<file path="src/rtl/fir_tap_regfile.sv">
// rtl/fir_tap_regfile.sv - FIR tap register file: shifting delay line with byte-lane writes and dual read ports
module fir_tap_regfile #(
    parameter int DATA_W = 16,
    parameter int DEPTH  = 8,
    parameter int ADDR_W = 3
) (
    input  logic                clk,
    input  logic                rst,
    input  logic                wr_en,
    input  logic [ADDR_W-1:0]   wr_addr,
    input  logic [DATA_W-1:0]   wr_data,
    input  logic [DATA_W/8-1:0] wr_be,
    input  logic                shift_en,
    input  logic [DATA_W-1:0]   shift_in,
    input  logic                rd_en,
    input  logic [ADDR_W-1:0]   laddr,
    input  logic [ADDR_W-1:0]   raddr,
    output logic [DATA_W-1:0]   lout,
    output logic [DATA_W-1:0]   rout,
    output logic                rd_valid,
    output logic [ADDR_W:0]     fill_cnt,
    output logic                full,
    output logic                addr_err
);
    localparam int NB = DATA_W / 8;
    localparam logic [ADDR_W:0] DEPTH_C = (ADDR_W + 1)'(DEPTH);

    logic [DATA_W-1:0] mem_q [DEPTH];
    logic [DATA_W-1:0] mem_d [DEPTH];
    logic [DATA_W-1:0] lout_q, lout_d, rout_q, rout_d;
    logic              rd_valid_q, addr_err_q, addr_err_d;
    logic [ADDR_W:0]   fill_q, fill_d;
    logic              wr_ok, l_ok, r_ok;

    assign wr_ok = {1'b0, wr_addr} < DEPTH_C;
    assign l_ok  = {1'b0, laddr} < DEPTH_C;
    assign r_ok  = {1'b0, raddr} < DEPTH_C;

    // Shift is applied first so an addressed write lands on the post-shift entry.
    always_comb begin
        mem_d = mem_q;
        if (shift_en) begin
            for (int i = DEPTH - 1; i > 0; i--) begin
                mem_d[i] = mem_q[i-1];
            end
            mem_d[0] = shift_in;
        end
        if (wr_en && wr_ok) begin
            for (int i = 0; i < DEPTH; i++) begin
                if (wr_addr == ADDR_W'(i)) begin
                    for (int b = 0; b < NB; b++) begin
                        if (wr_be[b]) begin
                            mem_d[i][8*b +: 8] = wr_data[8*b +: 8];
                        end
                    end
                end
            end
        end
    end

    // Reads sample pre-edge contents; an out-of-range index yields zero on that port.
    always_comb begin
        lout_d = lout_q;
        rout_d = rout_q;
        if (rd_en) begin
            lout_d = '0;
            rout_d = '0;
            for (int i = 0; i < DEPTH; i++) begin
                if (laddr == ADDR_W'(i)) lout_d = mem_q[i];
                if (raddr == ADDR_W'(i)) rout_d = mem_q[i];
            end
        end
    end

    always_comb begin
        fill_d = fill_q;
        if (shift_en && (fill_q < DEPTH_C)) begin
            fill_d = fill_q + (ADDR_W + 1)'(1);
        end
        addr_err_d = (wr_en && !wr_ok) || (rd_en && (!l_ok || !r_ok));
    end

    always_ff @(posedge clk) begin
        if (rst) begin
            for (int i = 0; i < DEPTH; i++) begin
                mem_q[i] <= '0;
            end
            lout_q     <= '0;
            rout_q     <= '0;
            rd_valid_q <= 1'b0;
            fill_q     <= '0;
            addr_err_q <= 1'b0;
        end else begin
            mem_q      <= mem_d;
            lout_q     <= lout_d;
            rout_q     <= rout_d;
            rd_valid_q <= rd_en;
            fill_q     <= fill_d;
            addr_err_q <= addr_err_d;
        end
    end

    assign lout     = lout_q;
    assign rout     = rout_q;
    assign rd_valid = rd_valid_q;
    assign fill_cnt = fill_q;
    assign full     = (fill_q == DEPTH_C);
    assign addr_err = addr_err_q;
endmodule

</file>
<file path="config.mk">
export PLATFORM = ihp-sg13g2
export DESIGN_NAME = fir_tap_regfile
export DESIGN_NICKNAME = d
export VERILOG_FILES = /design/src/rtl/fir_tap_regfile.sv
export SDC_FILE = /design/constraint.sdc
export NUM_CORES = 1
export LEC_CHECK = 0
export CAP_MARGIN = 20
export CORE_ASPECT_RATIO = 2
export CORE_MARGIN = 22
export CORE_UTILIZATION = 23
export DETAILED_ROUTE_END_ITERATION = 8
export DONT_BUFFER_PORTS = 1
export PLACE_DENSITY = 0.45
export RECOVER_POWER = 50
export SLEW_MARGIN = 0
export SYNTH_ARGS = -nofsm -noshare
export SYNTH_HDL_FRONTEND = slang
export SYNTH_SLANG_ARGS = --single-unit
</file>
<file path="constraint.sdc">
create_clock -name clk -period 1.1 [get_ports clk]
set_input_delay 0.055 -clock clk [delete_from_list [all_inputs] [get_ports clk]]
set_output_delay 0.055 -clock clk [all_outputs]
set_load 0.01 [all_outputs]
</file>
==> results of run 1 <==
==> cell type report <==
type / instances / area [um2] / area share [%]
sequential: 165 / 8114 / 33.59
timing repair buffer: 199 / 2635 / 10.91
multi-input combinational: 931 / 9908 / 41.01
tie: 166 / 1205 / 4.987
clock inverter: 5 / 27.22 / 0.1127
clock buffer: 49 / 2223 / 9.200
inverter: 8 / 47.17 / 0.1953
==> layout by cell type, fill, tap and decap left out, types with 2 or more instances in the layout <==
cell type,n
sg13g2_mux4_1,10
sg13g2_dfrbpq_2,17
sg13g2_inv_1,11
sg13g2_o21ai_1,49
sg13g2_nor3_2,18
sg13g2_mux2_1,113
sg13g2_a21oi_2,22
sg13g2_buf_2,12
sg13g2_xor2_1,2
sg13g2_dfrbpq_1,148
sg13g2_buf_16,49
sg13g2_buf_8,10
sg13g2_nor2_1,270
sg13g2_tiehi,165
sg13g2_a21oi_1,162
sg13g2_dlygate4sd3_1,106
sg13g2_nor2b_1,68
sg13g2_nor2b_2,10
sg13g2_nand3_1,5
sg13g2_or3_1,2
sg13g2_nor3_1,59
sg13g2_buf_4,6
sg13g2_nand2b_1,7
sg13g2_nand2_1,4
sg13g2_inv_2,2
sg13g2_a221oi_1,33
sg13g2_buf_1,65
sg13g2_a22oi_1,44
sg13g2_and2_1,6
sg13g2_or2_1,6
sg13g2_nor2_2,36
==> Yosys cell counts <==
| master | instances | area, um2 |
|---|---|---|
| sg13g2_a21o_1 | 1 | 12.70 |
| sg13g2_inv_2 | 2 | 14.52 |
| sg13g2_and2_1 | 6 | 54.43 |
| sg13g2_buf_4 | 21 | 304.8 |
| sg13g2_nor2_1 | 271 | 1967 |
| sg13g2_nor2_2 | 35 | 381.0 |
| sg13g2_nor3_2 | 21 | 342.9 |
| sg13g2_tielo | 1 | 7.258 |
| sg13g2_nand3_1 | 5 | 45.36 |
| sg13g2_a22oi_1 | 44 | 477.3 |
| sg13g2_dfrbpq_1 | 165 | 8083 |
| sg13g2_xnor2_1 | 1 | 14.52 |
| sg13g2_nand4_1 | 1 | 10.89 |
| sg13g2_nor2b_1 | 70 | 635.0 |
| sg13g2_inv_1 | 6 | 32.66 |
| sg13g2_mux4_1 | 10 | 381.0 |
| sg13g2_or3_1 | 2 | 25.40 |
| sg13g2_mux2_1 | 113 | 2050 |
| sg13g2_buf_8 | 22 | 518.9 |
| sg13g2_a21oi_2 | 22 | 319.3 |
| sg13g2_nand2_1 | 4 | 29.03 |
| sg13g2_tiehi | 1 | 7.258 |
| sg13g2_xor2_1 | 2 | 29.03 |
| sg13g2_nor4_1 | 1 | 10.89 |
| sg13g2_buf_2 | 34 | 308.4 |
| sg13g2_dlygate4sd2_1 | 1 | 14.52 |
| sg13g2_nor2b_2 | 8 | 101.6 |
| sg13g2_nand2b_1 | 7 | 63.50 |
| sg13g2_a21oi_1 | 162 | 1470 |
| sg13g2_or2_1 | 6 | 54.43 |
| sg13g2_nand2_2 | 1 | 10.89 |
| sg13g2_o21ai_1 | 49 | 444.5 |
| sg13g2_buf_1 | 45 | 326.6 |
| sg13g2_a221oi_1 | 33 | 479.0 |
| sg13g2_nor3_1 | 56 | 508.0 |
==> final timing paths <==
check	cells after the start	end	slack, ps
min	2	lout[8]	-2
max reg2reg	6	mem_q[54]	70
min reg2reg	2	fill_cnt[3]	360
max	7	mem_q[56]	60
==> per-layer routing <==
layer	up-vias	part of all wire (%)	global-route usage (%)
Metal1	4841	-	-
Metal5	-	0.094	0
Metal3	290	41	9.987
Metal4	8	5.3	0.5602
Metal2	4642	53	17.03
==> worst max-delay path, delay by kind of cell <==
kind | cells | cell delay, ps
AO/OA/AOI/OAI | 1 | 60
buffers and inverters | 3 | 890
AND/OR/NAND/NOR | 3 | 200
==> registers in the layout (all words and copies together) (netlist names) <==
name	cells
fill_cnt	4
lout	16
mem_q	128
rd_valid	1
rout	16
==> power breakdown <==
part	total [mW]	internal, mW	switching, mW
logic	1.23	0.607	0.626
clock network	8.96	6.46	2.49
registers	8.61	8.42	0.194
==> through the flow <==
| step | hold slack (ps) | power (mW) | setup slack, ps |
|---|---|---|---|
| after floorplan | 222.3 | 9.541 | 269.0 |
| after global placement | 180.2 | 9.541 | 64.38 |
| after detailed placement | 182.3 | 9.549 | 15.53 |
| after CTS | 2.564 | 18.90 | 7.851 |
| after global routing | 0.4310 | 19.37 | -47.20 |
| final | -2.349 | 18.80 | 56.18 |
==> timing repair <==
item                                   CTS  global route
setup endpoints to repair                0            29
hold buffers                           108             1
endpoints found under the hold margin  161             2
resized for setup                        0            27
==> cells by family after synthesis <==
kind of cell | count (synthesis) | share of synthesized area [%]
xor gates and xnor gates | 3 | 0.2229
buffers and inverters | 131 | 7.783
other | 2 | 0.07430
AOI/OAI and AO/OA | 311 | 16.39
DFF | 165 | 41.38
muxes | 123 | 12.45
and+or+nand+nor | 494 | 21.71
==> flow_metrics.tcl, run 1 <==
set metrics [dict create \
    cts_buffer_count 49 \
    chipHeight_um 456.2 \
    final-instance-count-excl-fill 1523 \
    timing.critical_path.from_type "input port" \
    synth.distinct_cells 35 \
    number_of_global_route_vias_before_repair 9576 \
    dr.pass1.iters 4 \
    timing.max_slew.rel_slack_pct 76.88 \
    postLayoutCoreUtil_pct 28.74 \
    rows 108 \
    grt_usage_pct 6.705 \
    tap_cells 0 \
    numPortBuffers 0 \
    leakage_nw 3882 \
    grt_pass1_wl_um 81910 \
    cap_viol_max_count 0 \
    global_route.overflow_total 0 \
    timing.setup.tns_ps 0 \
    die_width_um 250.1 \
    grt_antenna_before_repair 0 \
    worstHoldPathType "in2reg" \
    initial_utilization_pct 23.24 \
    power_density_nw_per_um2 778.4 \
    final_cell_area_um2 24160 \
    layout.nets 1568 \
    metal4_wirelength_um 3097 \
    grt_setup_unrepaired "yes" \
    critical_path.most_common_cell "sg13g2_dlygate4sd3_1" \
    drive_gt1_share_pct 12.02 \
    failing_checks "hold timing, fanout limit" \
    worstSkewPairLatency_ps 300 \
    diode_count 0 \
    power.ir.vdd_worst_v 0.01035 \
    dp.final_hpwl_um 39790 \
    avgViaCountPerCell 6.422 \
    mappedNetlistArea_um2 19540 \
    area_growth_from_synthesis_to_layout_pct 23.65 \
    timing_worst_slew_pin_value_ps 579.6 \
    final_period_minus_worst_setup_slack_ps 1044 \
    critical-path-slowest-cell "sg13g2_dlygate4sd3_1" \
    synth_cells 1229 \
    wl_metal3_um 24260 \
    cts_buffer_depth 3 \
    placedInstanceArea_um2 20030 \
    synth_area_per_cell_um2 15.90 \
    run_status "finished, violations left" \
    placeableCoreArea_um2 84060 \
    yosys_register_bits 165 \
    gpl.final_weighted_congestion 0.4844 \
    timing.critical_path.arrival_ps 1220 \
    placed_cells 1345 \
    drt-initial-drc-count 676 \
    finalCritPeriodShare_pct 94.89 \
    hold_path.startpoint "laddr[2]" \
    detail_route.drc_violations 0 \
    clock_edge_transition_at_the_registers_on_the_reported_setup_and_hold_paths_ps 20 \
    peak_per_stage_delay_on_the_critical_path_ps 400 \
    minimum_hold_slack_ps -2.349 \
    worst_ep_required_time_ps 1270 \
    ys_seq_area_share_pct 41.38 \
    timing.final.setup_violations 0 \
    fillerInstances 5676 \
    dieArea_um2 114100 \
    io-pin-count 87 \
    final_routed_wire_length_divided_by_cell_count_um 38.39 \
    cp_max_fo 9 \
    largest_net_degree_at_the_start_of_global_routing 195 \
    cts_tree "done" \
    critPathLaunch "wr_addr[1]" \
    synth_warnings 1 \
    regToRegStartpoint "mem_q[54]" \
    vias 9781 \
    clkSinkCount 165 \
    crit_path_cell_trace "dlygate4sd3_1, nor3_2, buf_8, nor2_1, a21oi_2, nor2_2, dlygate4sd3_1" \
    wl_metal2_um 31050 \
    critical_path_class "in2reg" \
    timing.critical_path.to_type "flip-flop" \
    final_max_slew_viol_count 0 \
    max_freq_mhz 958.0 \
    timing_hold_violations_final 2 \
    htreeDepth 5 \
    totalWireLength_um 58470 \
    cts.repair_timing.setup_buffer_count 0 \
    clock-skew-final_ps 12.54 \
    clock_tree_root_buffer_cell "sg13g2_buf_16" \
    drv_fanout 1 \
    detail-route-antenna-nets 0 \
]
Power figures use the tool's default switching activity.
==> run 2, diff against run 1 <==
--- a/config.mk
+++ b/config.mk
@@ -6,12 +6,11 @@
 export NUM_CORES = 1
 export LEC_CHECK = 0
 export CAP_MARGIN = 20
-export CORE_ASPECT_RATIO = 2
 export CORE_MARGIN = 22
-export CORE_UTILIZATION = 23
+export CORE_UTILIZATION = 64
 export DETAILED_ROUTE_END_ITERATION = 8
 export DONT_BUFFER_PORTS = 1
-export PLACE_DENSITY = 0.45
+export PLACE_DENSITY = 0.92
 export RECOVER_POWER = 50
 export SLEW_MARGIN = 0
 export SYNTH_ARGS = -nofsm -noshare
==> run 2 against run 1 <==
Against the previous run: the flow finishes with violations (hold timing, fanout limit, setup timing); sequential power barely moved; via count rose by 21%; wire length is 5.9% higher; die area down 58%; fmax shrank 15%; sequential share of layout area increased by 0.17 points; global-route usage rose by 8.9 points; cell count increased by 1.4%; worst hold slack worse by 240 ps; flip-flop and latch count stayed put.
==> flow_metrics.tcl, run 2 (synthesis results as in run 1) <==
set metrics [dict create \
    critical_path.top_delay_family "buffers and inverters" \
    avgViaCountPerCell 7.669 \
    r2r_end "mem_q[24]" \
    worstSkewPairLatency_ps 390 \
    placedInstanceArea_um2 19780 \
    dp.final_hpwl_um 31480 \
    worst_ep_required_time_ps 1350 \
    fillerInstances 992 \
    htreeDepth 5 \
    timing.critical_path.arrival_ps 1480 \
    placeableCoreArea_um2 30300 \
    clkSinkCount 165 \
    cts_buffer_depth 3 \
    timing.max_slew.rel_slack_pct 84.37 \
    cp-endpoint "mem_q[24]" \
    drive_gt1_share_pct 18.12 \
    number_of_global_route_vias_before_repair 10780 \
    cp.depth 6 \
    most_used_cells_in_the_layout_excluding_fill_and_tap_cells "sg13g2_nor2_1, sg13g2_tiehi, sg13g2_a21oi_1" \
    cts_tree "done" \
    largest_net_degree_at_the_start_of_global_routing 195 \
    io-pin-count 87 \
    global_route.overflow_total 0 \
    diode_count 0 \
    failing_checks "hold timing, fanout limit, setup timing" \
    detail-route-antenna-nets 0 \
    vias 11850 \
    power.ir.vdd_worst_v 0.01057 \
    totalWireLength_um 61940 \
    final_routed_wire_length_divided_by_cell_count_um 40.09 \
    detail_route.drc_violations 0 \
    cp_max_fo 4 \
    final_period_minus_worst_setup_slack_ps 1226 \
    timing.critical_path.from_type "flip-flop" \
    timing_worst_slew_pin_value_ps 391.8 \
    cap_viol_max_count 0 \
    cts_buffer_count 49 \
    setup_slack_ps -126.1 \
    chipHeight_um 218.7 \
    dr.pass1.iters 5 \
    clock-skew-final_ps 14.57 \
    grt_pass1_wl_um 84400 \
    run_status "finished, violations left" \
    worst_reg_to_reg_cells 6 \
    clock_edge_transition_at_the_registers_on_the_reported_setup_and_hold_paths_ps 30 \
    max_flop_register "mem_q" \
    max_freq_mhz 815.6 \
    layout.area.seq_um2 8192 \
    numPortBuffers 0 \
    regToRegStartpoint "mem_q[24]" \
    multi_input_combinational_cell_area_um2 10140 \
    power_density_nw_per_um2 682.5 \
    critPathLaunch "mem_q[24]" \
    worstHoldPathType "in2reg" \
    grt_antenna_before_repair 0 \
    layout.cells.most_common "sg13g2_nor2_1" \
    gpl.final_weighted_congestion 0.5351 \
    grt_usage_pct 15.58 \
    minimum_hold_slack_ps -241.2 \
    drv_fanout 3 \
    drt-initial-drc-count 1721 \
    peak_per_stage_delay_on_the_critical_path_ps 410 \
    die_width_um 218.7 \
    tap_cells 0 \
    largest_register_ff_count 128 \
    leakage_nw 610.2 \
    crit_path_cell_trace "nor2b_1, a21oi_1, nor2_1, a21oi_1, nor2_1, dlygate4sd3_1" \
    dieArea_um2 47840 \
    timing.reg2reg.setup_slack_ps -130 \
    layout.nets 1590 \
    finalCritPeriodShare_pct 111.5 \
    timing.setup.tns_ps -868.0 \
    critPathBufInv 1 \
    timing.final.setup_violations 21 \
    initial_utilization_pct 64.49 \
    grt_setup_unrepaired "yes" \
    timing.critical_path.to_type "flip-flop" \
    timing_hold_violations_final 22 \
    critical-path-slowest-cell "sg13g2_dlygate4sd3_1" \
    critical_path_class "reg2reg" \
    dp_worst_setup_slack_ps 98.27 \
    clock_tree_root_buffer_cell "sg13g2_buf_8" \
    rows 46 \
    area_growth_from_synthesis_to_layout_pct 24.23 \
    final_cell_area_um2 24270 \
    final_max_slew_viol_count 0 \
]
[run 2: cell types whose count changed in the layout (fill, tap and decap cells not counted), moves of 6 or more]
cell / delta
sg13g2_dfrbpq_2: +43
sg13g2_buf_1: -25
sg13g2_buf_8: +29
sg13g2_a21oi_2: +7
sg13g2_nor2_2: +31
sg13g2_buf_16: -33
sg13g2_nor2b_2: +13
sg13g2_dfrbpq_1: -43
sg13g2_dlygate4sd3_1: +47
sg13g2_buf_2: +6
sg13g2_nor2_1: -31
sg13g2_nor2b_1: -13
sg13g2_a21oi_1: -7
[run 2: layer usage]
| metal | track usage (%) | vias up | wire length, um |
|---|---|---|---|
| Metal5 | 0.1963 | - | 1228 |
| Metal4 | 2.369 | 158 | 9716 |
| Metal3 | 24.74 | 1399 | 26540 |
| Metal2 | 36.57 | 5418 | 24450 |
| Metal1 | - | 4873 | - |
[run 2: through the flow]
step	power, mW	util [%]	instances	hold WS, ps
global route	16.89	80.11	1545	-246.4
global placement	9.440	65.28	1328	163.8
CTS	16.14	79.07	1544	-236.5
floorplan	9.541	-	1393	222.3
detailed placement	9.479	65.28	1328	164.9
finish	16.56	80.11	1545	-241.2
[run 2: final cells by class]
| class | instances | area share, % |
|---|---|---|
| tie | 166 | 4.964 |
| inverter | 8 | 0.1944 |
| clock inverter | 5 | 0.1121 |
| multi-input combinational | 931 | 41.80 |
| clock buffer | 49 | 6.197 |
| timing repair buffer | 221 | 12.98 |
| sequential | 165 | 33.75 |
[run 2: repair_timing]
item / 4_1_cts / 5_1_grt
hold endpoints to repair: 165 / 36
resized for setup: 0 / 126
setup buffers: 0 / 6
setup endpoints to repair: 0 / 81
hold buffers: 162 / 9
[run 2: worst min-delay path by stage]
stage / end / depth (start not counted) / start
global placement: lout[11] / 1 / rd_en
finish: rout[13] / 1 / rd_en
detailed placement: rout[14] / 1 / rd_en
CTS: lout[11] / 1 / rd_en
global route: rout[13] / 1 / rd_en
floorplan: rd_valid / 0 / rd_valid
[run 2: where the power goes]
group	switching, mW	total, mW	internal, mW
combinational	0.671	1.33	0.661
sequential	0.214	8.63	8.42
clock	2.27	6.60	4.33
==> run 3, diff against run 2 <==
--- a/config.mk
+++ b/config.mk
@@ -10,7 +10,7 @@
 export CORE_UTILIZATION = 64
 export DETAILED_ROUTE_END_ITERATION = 8
 export DONT_BUFFER_PORTS = 1
-export PLACE_DENSITY = 0.92
+export PLACE_DENSITY_LB_ADDON = 0.3
 export RECOVER_POWER = 50
 export SLEW_MARGIN = 0
 export SYNTH_ARGS = -nofsm -noshare
==> run 3 against run 2 <==
Against the previous run: critical endpoint is now mem_q[57]; worst setup slack better by 87 ps; non-clock buffer count is 31 higher; clock skew is 5.1 ps lower; sequential share of layout area is 0.63 points lower; total power is 0.89% lower; critical path depth stayed put; die area stayed put; cell count is 2.0% higher; clock-buffer cell count stayed put; fmax is 7.6% higher; final area is 1.5% higher; combinational power hardly changed; the run still ends with hold timing, fanout limit, setup timing unresolved.
==> flow_metrics.tcl, run 3 (synthesis results as in run 1) <==
set metrics [dict create \
    detail_route.drc_violations 0 \
    clock_edge_transition_at_the_registers_on_the_reported_setup_and_hold_paths_ps 30 \
    area_growth_from_synthesis_to_layout_pct 26.10 \
    layout.cells.most_common "sg13g2_nor2_1" \
    gpl.final_weighted_congestion 0.5419 \
    cap_viol_max_count 0 \
    timing.critical_path.to_type "flip-flop" \
    final_cell_area_um2 24640 \
    largest_register_ff_count 128 \
    initial_utilization_pct 64.49 \
    clock_tree_root_buffer_cell "sg13g2_buf_8" \
    drv_fanout 2 \
    io-pin-count 87 \
    worstSkewPairLatency_ps 380 \
    global_route.overflow_total 0 \
    minimum_hold_slack_ps -233.0 \
    final_routed_wire_length_divided_by_cell_count_um 33.42 \
    timing.final.setup_violations 2 \
    postLayoutCoreUtil_pct 81.32 \
    final_period_minus_worst_setup_slack_ps 1139 \
    multi_input_combinational_cell_area_um2 10120 \
    critical_path.top_delay_family "buffers and inverters" \
    detail-route-antenna-nets 0 \
    cts_tree "done" \
    largest_net_degree_at_the_start_of_global_routing 195 \
    timing.reg2reg.setup_slack_ps -40 \
    run_status "finished, violations left" \
    critical-path-slowest-cell "sg13g2_dlygate4sd3_1" \
    rows 46 \
    dp.final_hpwl_um 30600 \
    avgViaCountPerCell 6.734 \
    timing_worst_slew_pin_value_ps 320.2 \
    timing_hold_violations_final 12 \
    failing_checks "hold timing, fanout limit, setup timing" \
    fillerInstances 1087 \
    setup_slack_ps -39.36 \
    layout.area.seq_um2 8161 \
    grt_antenna_before_repair 0 \
    critical_path_class "reg2reg" \
    critPathBufInv 1 \
    peak_per_stage_delay_on_the_critical_path_ps 370 \
    grt_pass1_wl_um 77410 \
    vias 10610 \
    clock-skew-final_ps 9.445 \
    worstHoldPathType "in2reg" \
    grt_setup_unrepaired "yes" \
    timing.critical_path.from_type "flip-flop" \
    timing.max_slew.rel_slack_pct 87.23 \
    drive_gt1_share_pct 16.18 \
    chipHeight_um 218.7 \
    die_width_um 218.7 \
    cts_buffer_count 49 \
    dieArea_um2 47840 \
    clkSinkCount 165 \
    cp_max_fo 4 \
    totalWireLength_um 52680 \
    dp_worst_setup_slack_ps 147.7 \
    htreeDepth 5 \
    number_of_global_route_vias_before_repair 10220 \
    leakage_nw 573.3 \
    cts_buffer_depth 3 \
    critical_path.most_common_cell "sg13g2_nor2_2" \
    timing.setup.tns_ps -50.56 \
    max_flop_register "mem_q" \
    diode_count 0 \
    most_used_cells_in_the_layout_excluding_fill_and_tap_cells "sg13g2_nor2_1, sg13g2_dlygate4sd3_1, sg13g2_tiehi" \
    layout.nets 1621 \
    power_density_nw_per_um2 666.3 \
    final_max_slew_viol_count 0 \
    placedInstanceArea_um2 19800 \
    timing.critical_path.arrival_ps 1400 \
    placeableCoreArea_um2 30300 \
    numPortBuffers 0 \
    finalCritPeriodShare_pct 103.6 \
    grt_usage_pct 14.30 \
    dr.pass1.iters 5 \
    worst_ep_required_time_ps 1360 \
    crit_path_cell_trace "nor2b_1, a21oi_1, nor2_2, a21oi_2, nor2_2, dlygate4sd3_1" \
    drt-initial-drc-count 852 \
    tap_cells 0 \
    max_freq_mhz 877.7 \
    power.ir.vdd_worst_v 0.008552 \
]
[run 3: per-layer routing]
layer | routed length [um] | up-vias | track usage (%)
Metal1 | - | 4948 | -
Metal2 | 23650 | 5019 | 33.55
Metal3 | 24740 | 616 | 23.62
Metal4 | 4076 | 29 | 1.013
Metal5 | 203 | - | 0.1600
[run 3: power breakdown]
part / switching (mW) / total, mW / internal, mW
registers: 0.198 / 8.61 / 8.41
clock network: 2.17 / 6.50 / 4.33
logic: 0.615 / 1.31 / 0.695
[run 3: worst paths after layout]
path,cells after the start,start,to
min reg2reg,2,rout[7],rout[7]
max,6,mem_q[57],mem_q[57]
min,1,rst,mem_q[35]
max reg2reg,6,mem_q[57],mem_q[57]
[run 3: what timing repair did]
item,CTS,global route
endpoints found under the setup margin,0,74
hold buffers,183,5
hold endpoints to repair,165,16
setup buffers,0,6
gates resized for setup,0,98
[run 3: layout make-up]
type / count / area share [%]
sequential: 165 / 33.12
inverter: 8 / 0.1915
tie: 166 / 4.890
clock buffer: 49 / 6.105
clock inverter: 5 / 0.1105
multi-input combinational: 931 / 41.08
timing repair buffer: 252 / 14.50
[run 3: stage by stage]
step,std cells,power [mW]
6_report,1576,16.42
5_1_grt,1576,16.76
4_1_cts,1565,16.18
3_5_place_dp,1328,9.470
3_3_place_gp,1328,9.441
2_1_floorplan,1393,9.541
